File: config.mk
export PLATFORM = ihp-sg13g2
export DESIGN_NAME = hazard_forward_unit
export DESIGN_NICKNAME = d
export VERILOG_FILES = /design/src/rtl/hazard_forward_unit.sv
export SDC_FILE = /design/constraint.sdc
export NUM_CORES = 1
export LEC_CHECK = 0
export ABC_AREA = 1
export BUFFER_PORTS_ARGS = -buffer_cell sg13g2_buf_1
export CAP_MARGIN = 20
export CORE_MARGIN = 18
export CORE_UTILIZATION = 41
export DETAILED_ROUTE_END_ITERATION = 8
export PLACE_DENSITY = 0.95
export SLEW_MARGIN = 10
export SYNTH_ARGS = -nofsm -noshare
export SYNTH_HDL_FRONTEND = slang
export SYNTH_SLANG_ARGS = --single-unit
File: constraint.sdc
create_clock -name clk -period 1.1 [get_ports clk]
set_input_delay 0.11 -clock clk [delete_from_list [all_inputs] [get_ports clk]]
set_output_delay 0.11 -clock clk [all_outputs]
set_load 0.01 [all_outputs]
File: src/rtl/hazard_forward_unit.sv
// hazard_forward_unit: EX operand forwarding selects and load-use stall control; optional perf counters via HAZ_PERF_CNT_EN
module hazard_forward_unit #(
    parameter int AW         = 5,
    parameter int NUM_SRC    = 2,
    parameter int LOAD_STALL = 1,
    parameter int CNT_W      = 32
) (
    input  logic                   clk,
    input  logic                   rst,
    input  logic                   flush,
    input  logic                   id_valid,
    input  logic [NUM_SRC*AW-1:0]  id_rs,
    input  logic [NUM_SRC*AW-1:0]  ex_rs,
    input  logic [AW-1:0]          ex_rd,
    input  logic                   ex_regwr,
    input  logic                   ex_memrd,
    input  logic [AW-1:0]          mem_rd,
    input  logic                   mem_regwr,
    input  logic [AW-1:0]          wb_rd,
    input  logic                   wb_regwr,
    output logic [2*NUM_SRC-1:0]   fwd_sel,
    output logic                   stall_pc,
    output logic                   stall_ifid,
    output logic                   bubble_idex,
    output logic [CNT_W-1:0]       stall_cnt,
    output logic [CNT_W-1:0]       fwd_cnt
);
    typedef enum logic {IDLE, STALL} state_t;
    state_t     state_q, state_d;
    logic [3:0] cnt_q, cnt_d;
    logic       hit, match, stall;
    // per-operand forwarding; EX/MEM beats MEM/WB, x0 never forwarded
    always_comb begin
        fwd_sel = '0;
        for (int i = 0; i < NUM_SRC; i++)
            fwd_sel[2*i +: 2] = (mem_regwr && mem_rd != '0 && mem_rd == ex_rs[i*AW +: AW]) ? 2'b10 :
                                (wb_regwr && wb_rd != '0 && wb_rd == ex_rs[i*AW +: AW]) ? 2'b01 : 2'b00;
    end
    // load-use detection against any ID source operand
    always_comb begin
        match = 1'b0;
        for (int i = 0; i < NUM_SRC; i++)
            match = match | (ex_rd == id_rs[i*AW +: AW]);
        hit = id_valid && ex_memrd && ex_regwr && ex_rd != '0 && match;
    end
    // stall sequencing: first stall cycle comes from IDLE, the rest count down in STALL
    always_comb begin
        stall   = !flush && (state_q == STALL || hit);
        state_d = state_q;
        cnt_d   = cnt_q;
        if (flush) begin
            state_d = IDLE;
            cnt_d   = '0;
        end else if (state_q == IDLE) begin
            if (hit && LOAD_STALL > 1) begin
                state_d = STALL;
                cnt_d   = 4'(LOAD_STALL - 1);
            end
        end else if (cnt_q == 4'd1) begin
            state_d = IDLE;
            cnt_d   = '0;
        end else begin
            cnt_d = cnt_q - 4'd1;
        end
    end
    // state registers
    always_ff @(posedge clk) begin
        if (rst) begin
            state_q <= IDLE;
            cnt_q   <= '0;
        end else begin
            state_q <= state_d;
            cnt_q   <= cnt_d;
        end
    end
    assign stall_pc    = stall;
    assign stall_ifid  = stall;
    assign bubble_idex = stall;
`ifdef HAZ_PERF_CNT_EN
    logic [CNT_W-1:0] stall_cnt_q, stall_cnt_d, fwd_cnt_q, fwd_cnt_d;
    // saturating event counters
    always_comb begin
        stall_cnt_d = (stall && stall_cnt_q != '1) ? stall_cnt_q + 1'b1 : stall_cnt_q;
        fwd_cnt_d   = (|fwd_sel && fwd_cnt_q != '1) ? fwd_cnt_q + 1'b1 : fwd_cnt_q;
    end
    // counter registers
    always_ff @(posedge clk) begin
        if (rst) begin
            stall_cnt_q <= '0;
            fwd_cnt_q   <= '0;
        end else begin
            stall_cnt_q <= stall_cnt_d;
            fwd_cnt_q   <= fwd_cnt_d;
        end
    end
    assign stall_cnt = stall_cnt_q;
    assign fwd_cnt   = fwd_cnt_q;
`else
    assign stall_cnt = '0;
    assign fwd_cnt   = '0;
`endif
endmodule

# After elaboration in Yosys (flattened, before gate mapping)
# Cells that the tools add are included.
# totals
regBits	5
input_bits	43
output_inout_bits	71
elab_cells	36
# classes
addsub	1
eq_ne	7
n_mux	6
bitwise	2
n_reduce_logical	18
# ops
operator	count
$eq 5x5->1	6
$reduce_bool 5->1	3
$logic_and 1x1->1	11
$eq 4x1->1 const B	1
$mux 2	2
$mux 4	1
$sub 4x1->4 const B	1
$mux 1	3
$reduce_or 3->1	1
$reduce_or 2->1	1
$logic_not 1->1	1
$logic_or 1x1->1	1
$not 1->1	1
$or 1x1->1	1

# Depth between registers and ports, before layout
# Gate-level depths: netlist of run 1.
# depth
word_depth	6
ltp_mapped	8
ltp_nobuf	7

# Worst setup path before layout of run 1
# OpenSTA, ideal clock, no wires.
# synth_timing
path_type	input -> output
startpoint	in ex_rd[4]
endpoint	out stall_ifid
arrival_time_ns	0.622
path_slack_ns	0.368
stages	8
n_path_buf	1
path_cell_list	xnor2_1 -> nand2_1 -> nor2_1 -> nand2_1 -> nand2_1 -> nand2_2 -> a21oi_2 -> buf_1
# synth_between
elab_chain_len	5
word_cells_on_any_way	8
# synth_lines
element	line_no	rtl
start: declaration	14	input logic [AW-1:0] ex_rd,
$eq 5x5->1 or $reduce_bool 5->1 (tied branches)	43, 44	
$or 1x1->1 or $logic_and 1x1->1 (tied branches)	43, 44	
$logic_and 1x1->1 (*)	44	hit = id_valid && ex_memrd && ex_regwr && ex_rd != '0 && match;
$logic_or 1x1->1 (*)	48	stall = !flush && (state_q == STALL || hit);
$logic_and 1x1->1 (*)	48	
end: declaration	23	output logic stall_ifid,
# Mark *: on every way between the ends. The rest lies on a longest branch, timed or not.

# Final worst setup path of run 1
# layout_timing
startpoint	in ex_rd[4]
endpoint	out bubble_idex
# layout_between
elab_chain_len	5
word_cells_on_any_way	8
# layout_lines
element	line_no	rtl
$eq 5x5->1 or $reduce_bool 5->1 (tied branches)	43, 44	
$or 1x1->1 or $logic_and 1x1->1 (tied branches)	43, 44	
$logic_and 1x1->1 (*)	44	
$logic_or 1x1->1 (*)	48	
$logic_and 1x1->1 (*)	48	
end: declaration	24	output logic bubble_idex,
# Marks and branches as above.

==> flow_summary.toml, run 1 <==
[outcome]
status = "finished clean"

[floorplan]
die_y_um = 99.7
num_rows = 16
die_area_um2 = 9940
dieWidth_um = 99.7
core_area_um2 = 3830
taps = 0
initial_core_util = 0.434
io-pin-count = 114

[timing]
relSlewSlack = 0.939
maxSlewViolCount = 0
fin_crit_sh = 0.806
finalHoldViolations = 0
worstMarginPinSlew_ns = 0.154
grt_setup_unrepaired = "no"
fin_crit_ns = 0.887
finalSetupViolCount = 0
holdWs_ns = 0.212
finalSetupTns_ns = 0
drv_fanout = 0
finalWorstSetupSlack_ns = 0.213
fmaxAchievable_mhz = 1130
fin_skew_ns = 0.00795

[grt]
grt_pass1_vias = 881
grt_usage = 0.0638
grt_overflow = 0
grt_max_degree = 6
antenna_found_initial = 0
grt_pass1_wl_um = 6540

[final_layout]
final_area_um2 = 2060
seq_area_um2 = 245
syn_to_final_growth_pct = 23.8
multi_input_area_um2 = 896
finalNetCount = 255
drive_above_1_share = 0.0569
final_util = 0.537
diodes = 0
fillers = 254
fin_cells = 211

[pwr]
power_mw = 0.545
p_leak_nw = 114
powerDensity_nw_per_um2 = 264
combPwrFrac = 0.357
p_switching_mw = 0.173
p_int_mw = 0.371
pwr-share-seq = 0.450
ir_worst_vdd_v = 0.00108
switching_share = 0.318
p_clk_frac = 0.192

[min_path]
hold_end = "cnt_q[2]"
hp-start = "rst"
hp-class = "in -> reg"
hold_path_depth = 3

[placed_design]
dp_cells = 207
post_dp_cell_area_um2 = 2030
port_buffers = 49
dp_hpwl_um = 4420
dp_worst_setup_slack_ns = 0.196
gp_congestion = 0.589

[synthesis]
synth-warning-count = 1
synth_common_cells = "66 x buf_1, 21 x xnor2_1, 12 x nor2_1"
synth-seq-area-share = 0.147
synth.most_common_cell = "buf_1"
synth_cells = 157
synth-compound-area-share = 0.0393
synth_area_leaders = "buf_1 29%, xnor2_1 18%, dfrbpq_1 15%"
synthXorXnorAreaFrac = 0.270
ys_types = 22
yosys.area_share.simple = 0.229
syn-cell-area_um2 = 1660
synth_mux_area_frac = 0
synth_top_cell_by_area = "buf_1"
synth_comb_area_leader = "buffers and inverters"
yosys_most_used_dff = "dfrbpq_1"
synth_area_per_cell_um2 = 10.6
yosys.area.top_type_share = 0.288
ys_ff_latch = 5

[detailed_routing]
drcViolationCount = 0
ant_nets = 0
metal2Wirelength_um = 2730
wl_metal4_um = 102
wl_um = 4670
vias = 820
metal3_length_um = 1840
drt-vias-per-instance = 3.89
firstDrtPassIters = 2
wire_per_inst_um = 22.1
dr.first_iter.drc_count = 48

[worst_setup_path]
crit_fanout = 3
start_kind = "input pin"
r2r-end = "cnt_q[3]"
endpoint_kind = "primary output"
reg2reg_depth = 7
rrSetupSlack_ns = 0.37
worstSetupPathType = "in -> out"
worst_ep_arrival_time_ns = 0.78
cp.required_ns = 0.99
r2r_start = "state_q"

[clock_network]
cts_tree = "done"
cts_hold_buf = 0
cts_max_level = 1
clockBufferDepth = 2
clock-sinks = 5
cts_resized = 0
cts_buffers = 3
post-cts-setup-buffers = 0
clk_pin_slew_ns = 0.04
clk_latency_ns = 0.15
cts_root_buffer = "buf_2"

[run]
cap_violations = 0
==> flip-flops by register name (all words and copies together), names as in the netlist <==
name	count
cnt_q	4
state_q	1
==> final cells by class <==
class | instances | share of cell area
tie | 69 | 0.243
clock buffer | 3 | 0.0132
clock inverter | 1 | 0.00264
timing repair buffer | 49 | 0.173
sequential | 5 | 0.119
inverter | 5 | 0.0141
multi-input combinational | 79 | 0.435
==> cell usage in the layout, fill, tap and decap left out, types with 3 or more instances in the layout <==
cell type / synthesis / final
tiehi: 1 / 5
xor2_1: 10 / 10
tielo: 1 / 64
nand2_1: 11 / 11
inv_1: 4 / 5
dfrbpq_1: 5 / 5
nor3_1: 6 / 6
buf_1: 66 / 49
xnor2_1: 21 / 21
nor2_1: 12 / 12
a21oi_1: 3 / 3
nand3_1: 3 / 3
nor3_2: 3 / 3
buf_2: 0 / 3
==> logic make-up after synthesis <==
logic type                after synthesis
DFF                                     5
buffers and inverters                  71
xor gates and xnor gates               31
AOI/OAI and AO/OA                       6
other                                   2
and+or+nand+nor                        42
==> power by group through the flow <==
stage / clock (mW) / combinational, mW / sequential, mW
floorplan: 0 / 0.159 / 0.248
global route: 0.118 / 0.219 / 0.245
detailed placement: 0 / 0.181 / 0.248
finish: 0.105 / 0.195 / 0.245
CTS: 0.107 / 0.182 / 0.245
global placement: 0 / 0.176 / 0.248
==> worst max path at each step <==
stage / endpoint / start / slack, ns / depth (start not counted)
6_report: bubble_idex / ex_rd[4] / 0.21 / 9
3_5_place_dp: bubble_idex / ex_rd[3] / 0.20 / 9
5_1_grt: stall_ifid / ex_rd[1] / 0.11 / 9
3_3_place_gp: bubble_idex / ex_rd[3] / 0.21 / 9
2_1_floorplan: stall_ifid / ex_rd[4] / 0.37 / 8
4_1_cts: bubble_idex / ex_rd[3] / 0.19 / 9
==> per-layer routing <==
layer	up-vias	global-route usage	share of wire
Metal2	335	0.179	0.58
Metal3	19	0.0874	0.39
Metal4	0	0.00101	0.022
Metal5	-	0	0
Metal1	466	-	-
==> worst max-delay path: stages <==
cell     delay [ns]
buf_1          0.09
xnor2_1        0.10
nand2_1        0.06
nor2_1         0.07
nand2_1        0.05
nand2_1        0.05
nand2_2        0.05
a21oi_2        0.08
buf_1          0.11
Note: power is estimated with default switching activity, not from simulation.
==> run 2, diff against run 1 <==
CORE_UTILIZATION = 38   (was 41)
PLACE_DENSITY = 0.93   (was 0.95)
clock period = 0.9 ns   (was 1.1 ns; I/O delays follow)
==> run 2 against run 1 <==
Against the previous run:
- routed wire length down 2.1%
- hold slack worse by 0.029 ns
- register-to-register slack worse by 0.21 ns
- utilization down 4.6 points
- global-route usage down 0.59 points
- non-clock buffer count unchanged
- count of clock-buffer cells in the layout unchanged
- critical endpoint is now stall_ifid
- largest power group unchanged
==> flow_summary.toml, run 2 (synthesized netlist as in run 1, its figures left out) <==
[worst_setup_path]
endpoint_kind = "primary output"
startpoint = "ex_rd[4]"
crit_path_end = "stall_ifid"
start_kind = "input pin"
rrSetupSlack_ns = 0.16
worstSetupPathType = "in -> out"
reg2reg_depth = 7
cp.required_ns = 0.81
r2r_start = "state_q"
crit_fanout = 3
worst_ep_arrival_time_ns = 0.74
r2r-end = "cnt_q[3]"

[floorplan]
taps = 0
dieWidth_um = 102
die_y_um = 102
num_rows = 17
initial_core_util = 0.394
io-pin-count = 114
die_area_um2 = 10400
core_area_um2 = 4230

[detailed_routing]
drcViolationCount = 0
vias = 795
dr.first_iter.drc_count = 26
metal3_length_um = 1760
metal2Wirelength_um = 2760
drt-vias-per-instance = 3.77
wire_per_inst_um = 21.7
wl_metal4_um = 52
firstDrtPassIters = 4
ant_nets = 0
wl_um = 4570

[timing]
finalSetupViolCount = 0
fin_crit_ns = 0.831
grt_setup_unrepaired = "no"
holdWs_ns = 0.183
fmaxAchievable_mhz = 1200
worstMarginPinSlew_ns = 0.142
finalHoldViolations = 0
fin_crit_sh = 0.924
finalWorstSetupSlack_ns = 0.0688
fin_skew_ns = 0.00250
maxSlewViolCount = 0
drv_fanout = 0
finalSetupTns_ns = 0
relSlewSlack = 0.943

[final_layout]
final_area_um2 = 2080
fin_cells = 211
largest-register = "cnt_q"
reg_top3 = "cnt_q (4), state_q (1)"
largest_reg_flops = 4
layout_commonest_cell = "tielo"
layout_common_cells = "64 x tielo, 41 x buf_1, 21 x xnor2_1"
diodes = 0
finalNetCount = 255
syn_to_final_growth_pct = 24.9
final_util = 0.492
seq_area_um2 = 245
multi_input_area_um2 = 900
drive_above_1_share = 0.0995
fillers = 276

[clock_network]
clock-sinks = 5
clockBufferDepth = 2
clk_pin_slew_ns = 0.04
cts_tree = "done"
cts_buffers = 3
cts_root_buffer = "buf_2"
post-cts-setup-buffers = 0
clk_latency_ns = 0.14
cts_max_level = 1

[placed_design]
dp_cells = 207
port_buffers = 49
gp_congestion = 0.613
dp_worst_setup_slack_ns = 0.0523
post_dp_cell_area_um2 = 2030
dp_hpwl_um = 4280

[grt]
grt_pass1_vias = 877
antenna_found_initial = 0
grt_pass1_wl_um = 6600
grt_overflow = 0
grt_max_degree = 6
grt_usage = 0.0580

[min_path]
hp-class = "in -> reg"

[pwr]
p_leak_nw = 139
powerDensity_nw_per_um2 = 321
ir_worst_vdd_v = 0.00171
power_mw = 0.668

[outcome]
status = "finished clean"

[run]
cap_violations = 0
## run 2: cell count changes in the layout (fill, tap and decap cells not counted)
cell,delta
nor2_1,-1
nor2_2,+1
buf_2,+8
buf_1,-8
## run 2: report_power, final
part	internal (mW)	switching [mW]
combinational	0.0878	0.153
clock	0.0687	0.0581
sequential	0.300	0
total	0.457	0.211
## run 2: worst min-delay path by stage
stage	startpoint	to	slack, ns	depth (start not counted)
after floorplan	flush	bubble_idex	0.21	1
after detailed placement	cnt_q[3]	cnt_q[3]	0.32	2
after CTS	rst	cnt_q[0]	0.19	3
after global placement	cnt_q[3]	cnt_q[3]	0.30	2
after global routing	rst	cnt_q[0]	0.21	3
final	rst	cnt_q[2]	0.18	3
## run 2: area by class of cell
class                   instances  area share
clock buffers                   3      0.0131
tie cells                      69       0.241
multi-input cells              79       0.433
clock inverters                 1     0.00262
inverters                       5      0.0140
flip-flops and latches          5       0.118
repair buffers                 49       0.178
## run 2: timing repair
action | CTS | global route
setup endpoints to repair | 0 | 3
hold buffers | 0 | 0
resized for setup | 0 | 9
## run 2: routing by layer
layer | vias to the layer above | share of wire | global-route usage
Metal4 | 0 | 0.011 | 0
Metal2 | 313 | 0.60 | 0.161
Metal3 | 15 | 0.38 | 0.0822
Metal1 | 467 | - | -
Metal5 | - | 0 | 0
## run 2: worst max-delay path, stage by stage
cell and delay (ns):
buf_2 0.07, xnor2_1 0.10, nand2_1 0.07, nor2_1 0.07
nand2_1 0.05, nand2_1 0.05, nand2_2 0.05, a21oi_2 0.09
buf_2 0.10
==> run 3, diff against run 2 <==
CORE_UTILIZATION = 25   (was 38)
PLACE_DENSITY = 0.68   (was 0.93)
REMOVE_ABC_BUFFERS = 1   (was default)
==> run 3 against run 2 <==
Against the previous run:
- die area is 32% higher
- critical endpoint is now bubble_idex
- utilization fell by 17 points
- flip-flop and latch count stayed put
- largest power group unchanged
- critical path type unchanged
==> flow_summary.toml, run 3 (synthesized netlist as in run 1, its figures left out) <==
[worst_setup_path]
worstPathBufferInverterCount = 2
reg2reg_depth = 7
crit_family = "simple AND/OR/NAND/NOR gates"
crit_fanout = 3
worst_ep_arrival_time_ns = 0.75
cp.required_ns = 0.81
path_cells = "buf_1, xnor2_1, nand2_1, nor2_1, nand2_1, nand2_1, nand2_2, a21oi_2, buf_2"
start_kind = "input pin"
r2r-end = "cnt_q[3]"
critPathMaxStageDelay_ns = 0.11
path_common_cell = "nand2_1"
rrSetupSlack_ns = 0.18
worstSetupPathType = "in -> out"
slowest_stage = "xnor2_1"
r2r_start = "state_q"
endpoint_kind = "primary output"

[clock_network]
cts_root_buffer = "buf_4"
post-cts-setup-buffers = 0
cts_hold_buf = 0
clockBufferDepth = 2
clk_pin_slew_ns = 0.03
cts_buffers = 3
clk_latency_ns = 0.16
cts_tree = "done"
clock-sinks = 5
cts_resized = 0
cts_max_level = 1

[timing]
fin_skew_ns = 0.00332
fmaxAchievable_mhz = 1200
fin_crit_sh = 0.929
holdWs_ns = 0.176
maxSlewViolCount = 0
drv_fanout = 0
fin_crit_ns = 0.836
finalSetupViolCount = 0
grt_setup_unrepaired = "no"
relSlewSlack = 0.942
worstMarginPinSlew_ns = 0.145
finalSetupTns_ns = 0
finalHoldViolations = 0

[final_layout]
drive_above_1_share = 0.0755
finalNetCount = 256
reg_top3 = "cnt_q (4), state_q (1)"
layout_commonest_cell = "tielo"
largest-register = "cnt_q"
final_area_um2 = 2090
diodes = 0
largest_reg_flops = 4
syn_to_final_growth_pct = 25.6
layout_common_cells = "64 x tielo, 46 x buf_1, 21 x xnor2_1, 12 x nor2_1, 11 x nand2_1"

[run]
cap_violations = 0

[detailed_routing]
wire_per_inst_um = 20.7
vias = 762
wl_um = 4380
firstDrtPassIters = 4
drcViolationCount = 0
dr.first_iter.drc_count = 11
drt-vias-per-instance = 3.59
ant_nets = 0

[min_path]
hp-start = "rst"
hold_path_depth = 3
hold_end = "cnt_q[2]"
hp-class = "in -> reg"

[grt]
grt_overflow = 0
grt_pass1_vias = 856
antenna_found_initial = 0
grt_pass1_wl_um = 6290
grt_usage = 0.0410
grt_max_degree = 6

[placed_design]
post_dp_cell_area_um2 = 2030
dp_hpwl_um = 4190
port_buffers = 49
gp_congestion = 0.594

[floorplan]
taps = 0
die_y_um = 118
core_area_um2 = 6440
dieWidth_um = 118
initial_core_util = 0.258
io-pin-count = 114
num_rows = 21
die_area_um2 = 13800

[pwr]
powerDensity_nw_per_um2 = 344
ir_worst_vdd_v = 0.00212
power_mw = 0.719
p_leak_nw = 274

[outcome]
status = "finished clean"
run 3: worst register-to-register path, stage by stage (launching register included):
cell and delay, ns:
dfrbpq_1 0.20, inv_2 0.06, nor3_2 0.07, inv_1 0.07, nor2_2 0.06, inv_1 0.05
nor2_1 0.06, nor3_1 0.04
run 3: where the power goes:
| part | switching [mW] | internal [mW] | total, mW |
|---|---|---|---|
| clock | 0.0598 | 0.125 | 0.185 |
| sequential | 0 | 0.301 | 0.301 |
| combinational | 0.148 | 0.0863 | 0.234 |
| total | 0.207 | 0.512 | 0.719 |
run 3: final cells by class:
class	count	area [µm²]
Clock buffer	3	43.5
Clock inverter	1	5.44
Fill cell	454	4350
Inverter	5	29.0
Multi-Input combinational cell	79	896
Sequential cell	5	245
Tie cell	69	501
Timing Repair Buffer	50	370
run 3: stage by stage:
| step | worst slack (ns) | utilization | std cells |
|---|---|---|---|
| 2_1_floorplan | 0.250 | - | 158 |
| 3_3_place_gp | 0.0517 | 0.316 | 208 |
| 3_5_place_dp | 0.0459 | 0.316 | 208 |
| 4_1_cts | 0.0423 | 0.323 | 212 |
| 5_1_grt | 0.00237 | 0.325 | 212 |
| 6_report | 0.0639 | 0.325 | 212 |
run 3: worst max path at each step:
stage                         from           to  slack, ns  depth (start not counted)
after floorplan            state_q     cnt_q[3]       0.25                          7
after global placement    ex_rd[2]  bubble_idex       0.05                          9
after detailed placement  ex_rd[2]  bubble_idex       0.05                          9
after CTS                 ex_rd[2]  bubble_idex       0.04                          9
after global routing      ex_rd[4]  bubble_idex      0.002                          9
final                     ex_rd[4]  bubble_idex       0.06                          9
run 3: metal layers:
| layer | up-vias | track usage | share of wire | wire length [µm] |
|---|---|---|---|---|
| Metal5 | - | 0 | 0 | 0 |
| Metal1 | 470 | - | - | - |
| Metal4 | 0 | 0 | 0.011 | 48 |
| Metal3 | 6 | 0.0609 | 0.39 | 1720 |
| Metal2 | 286 | 0.110 | 0.60 | 2620 |
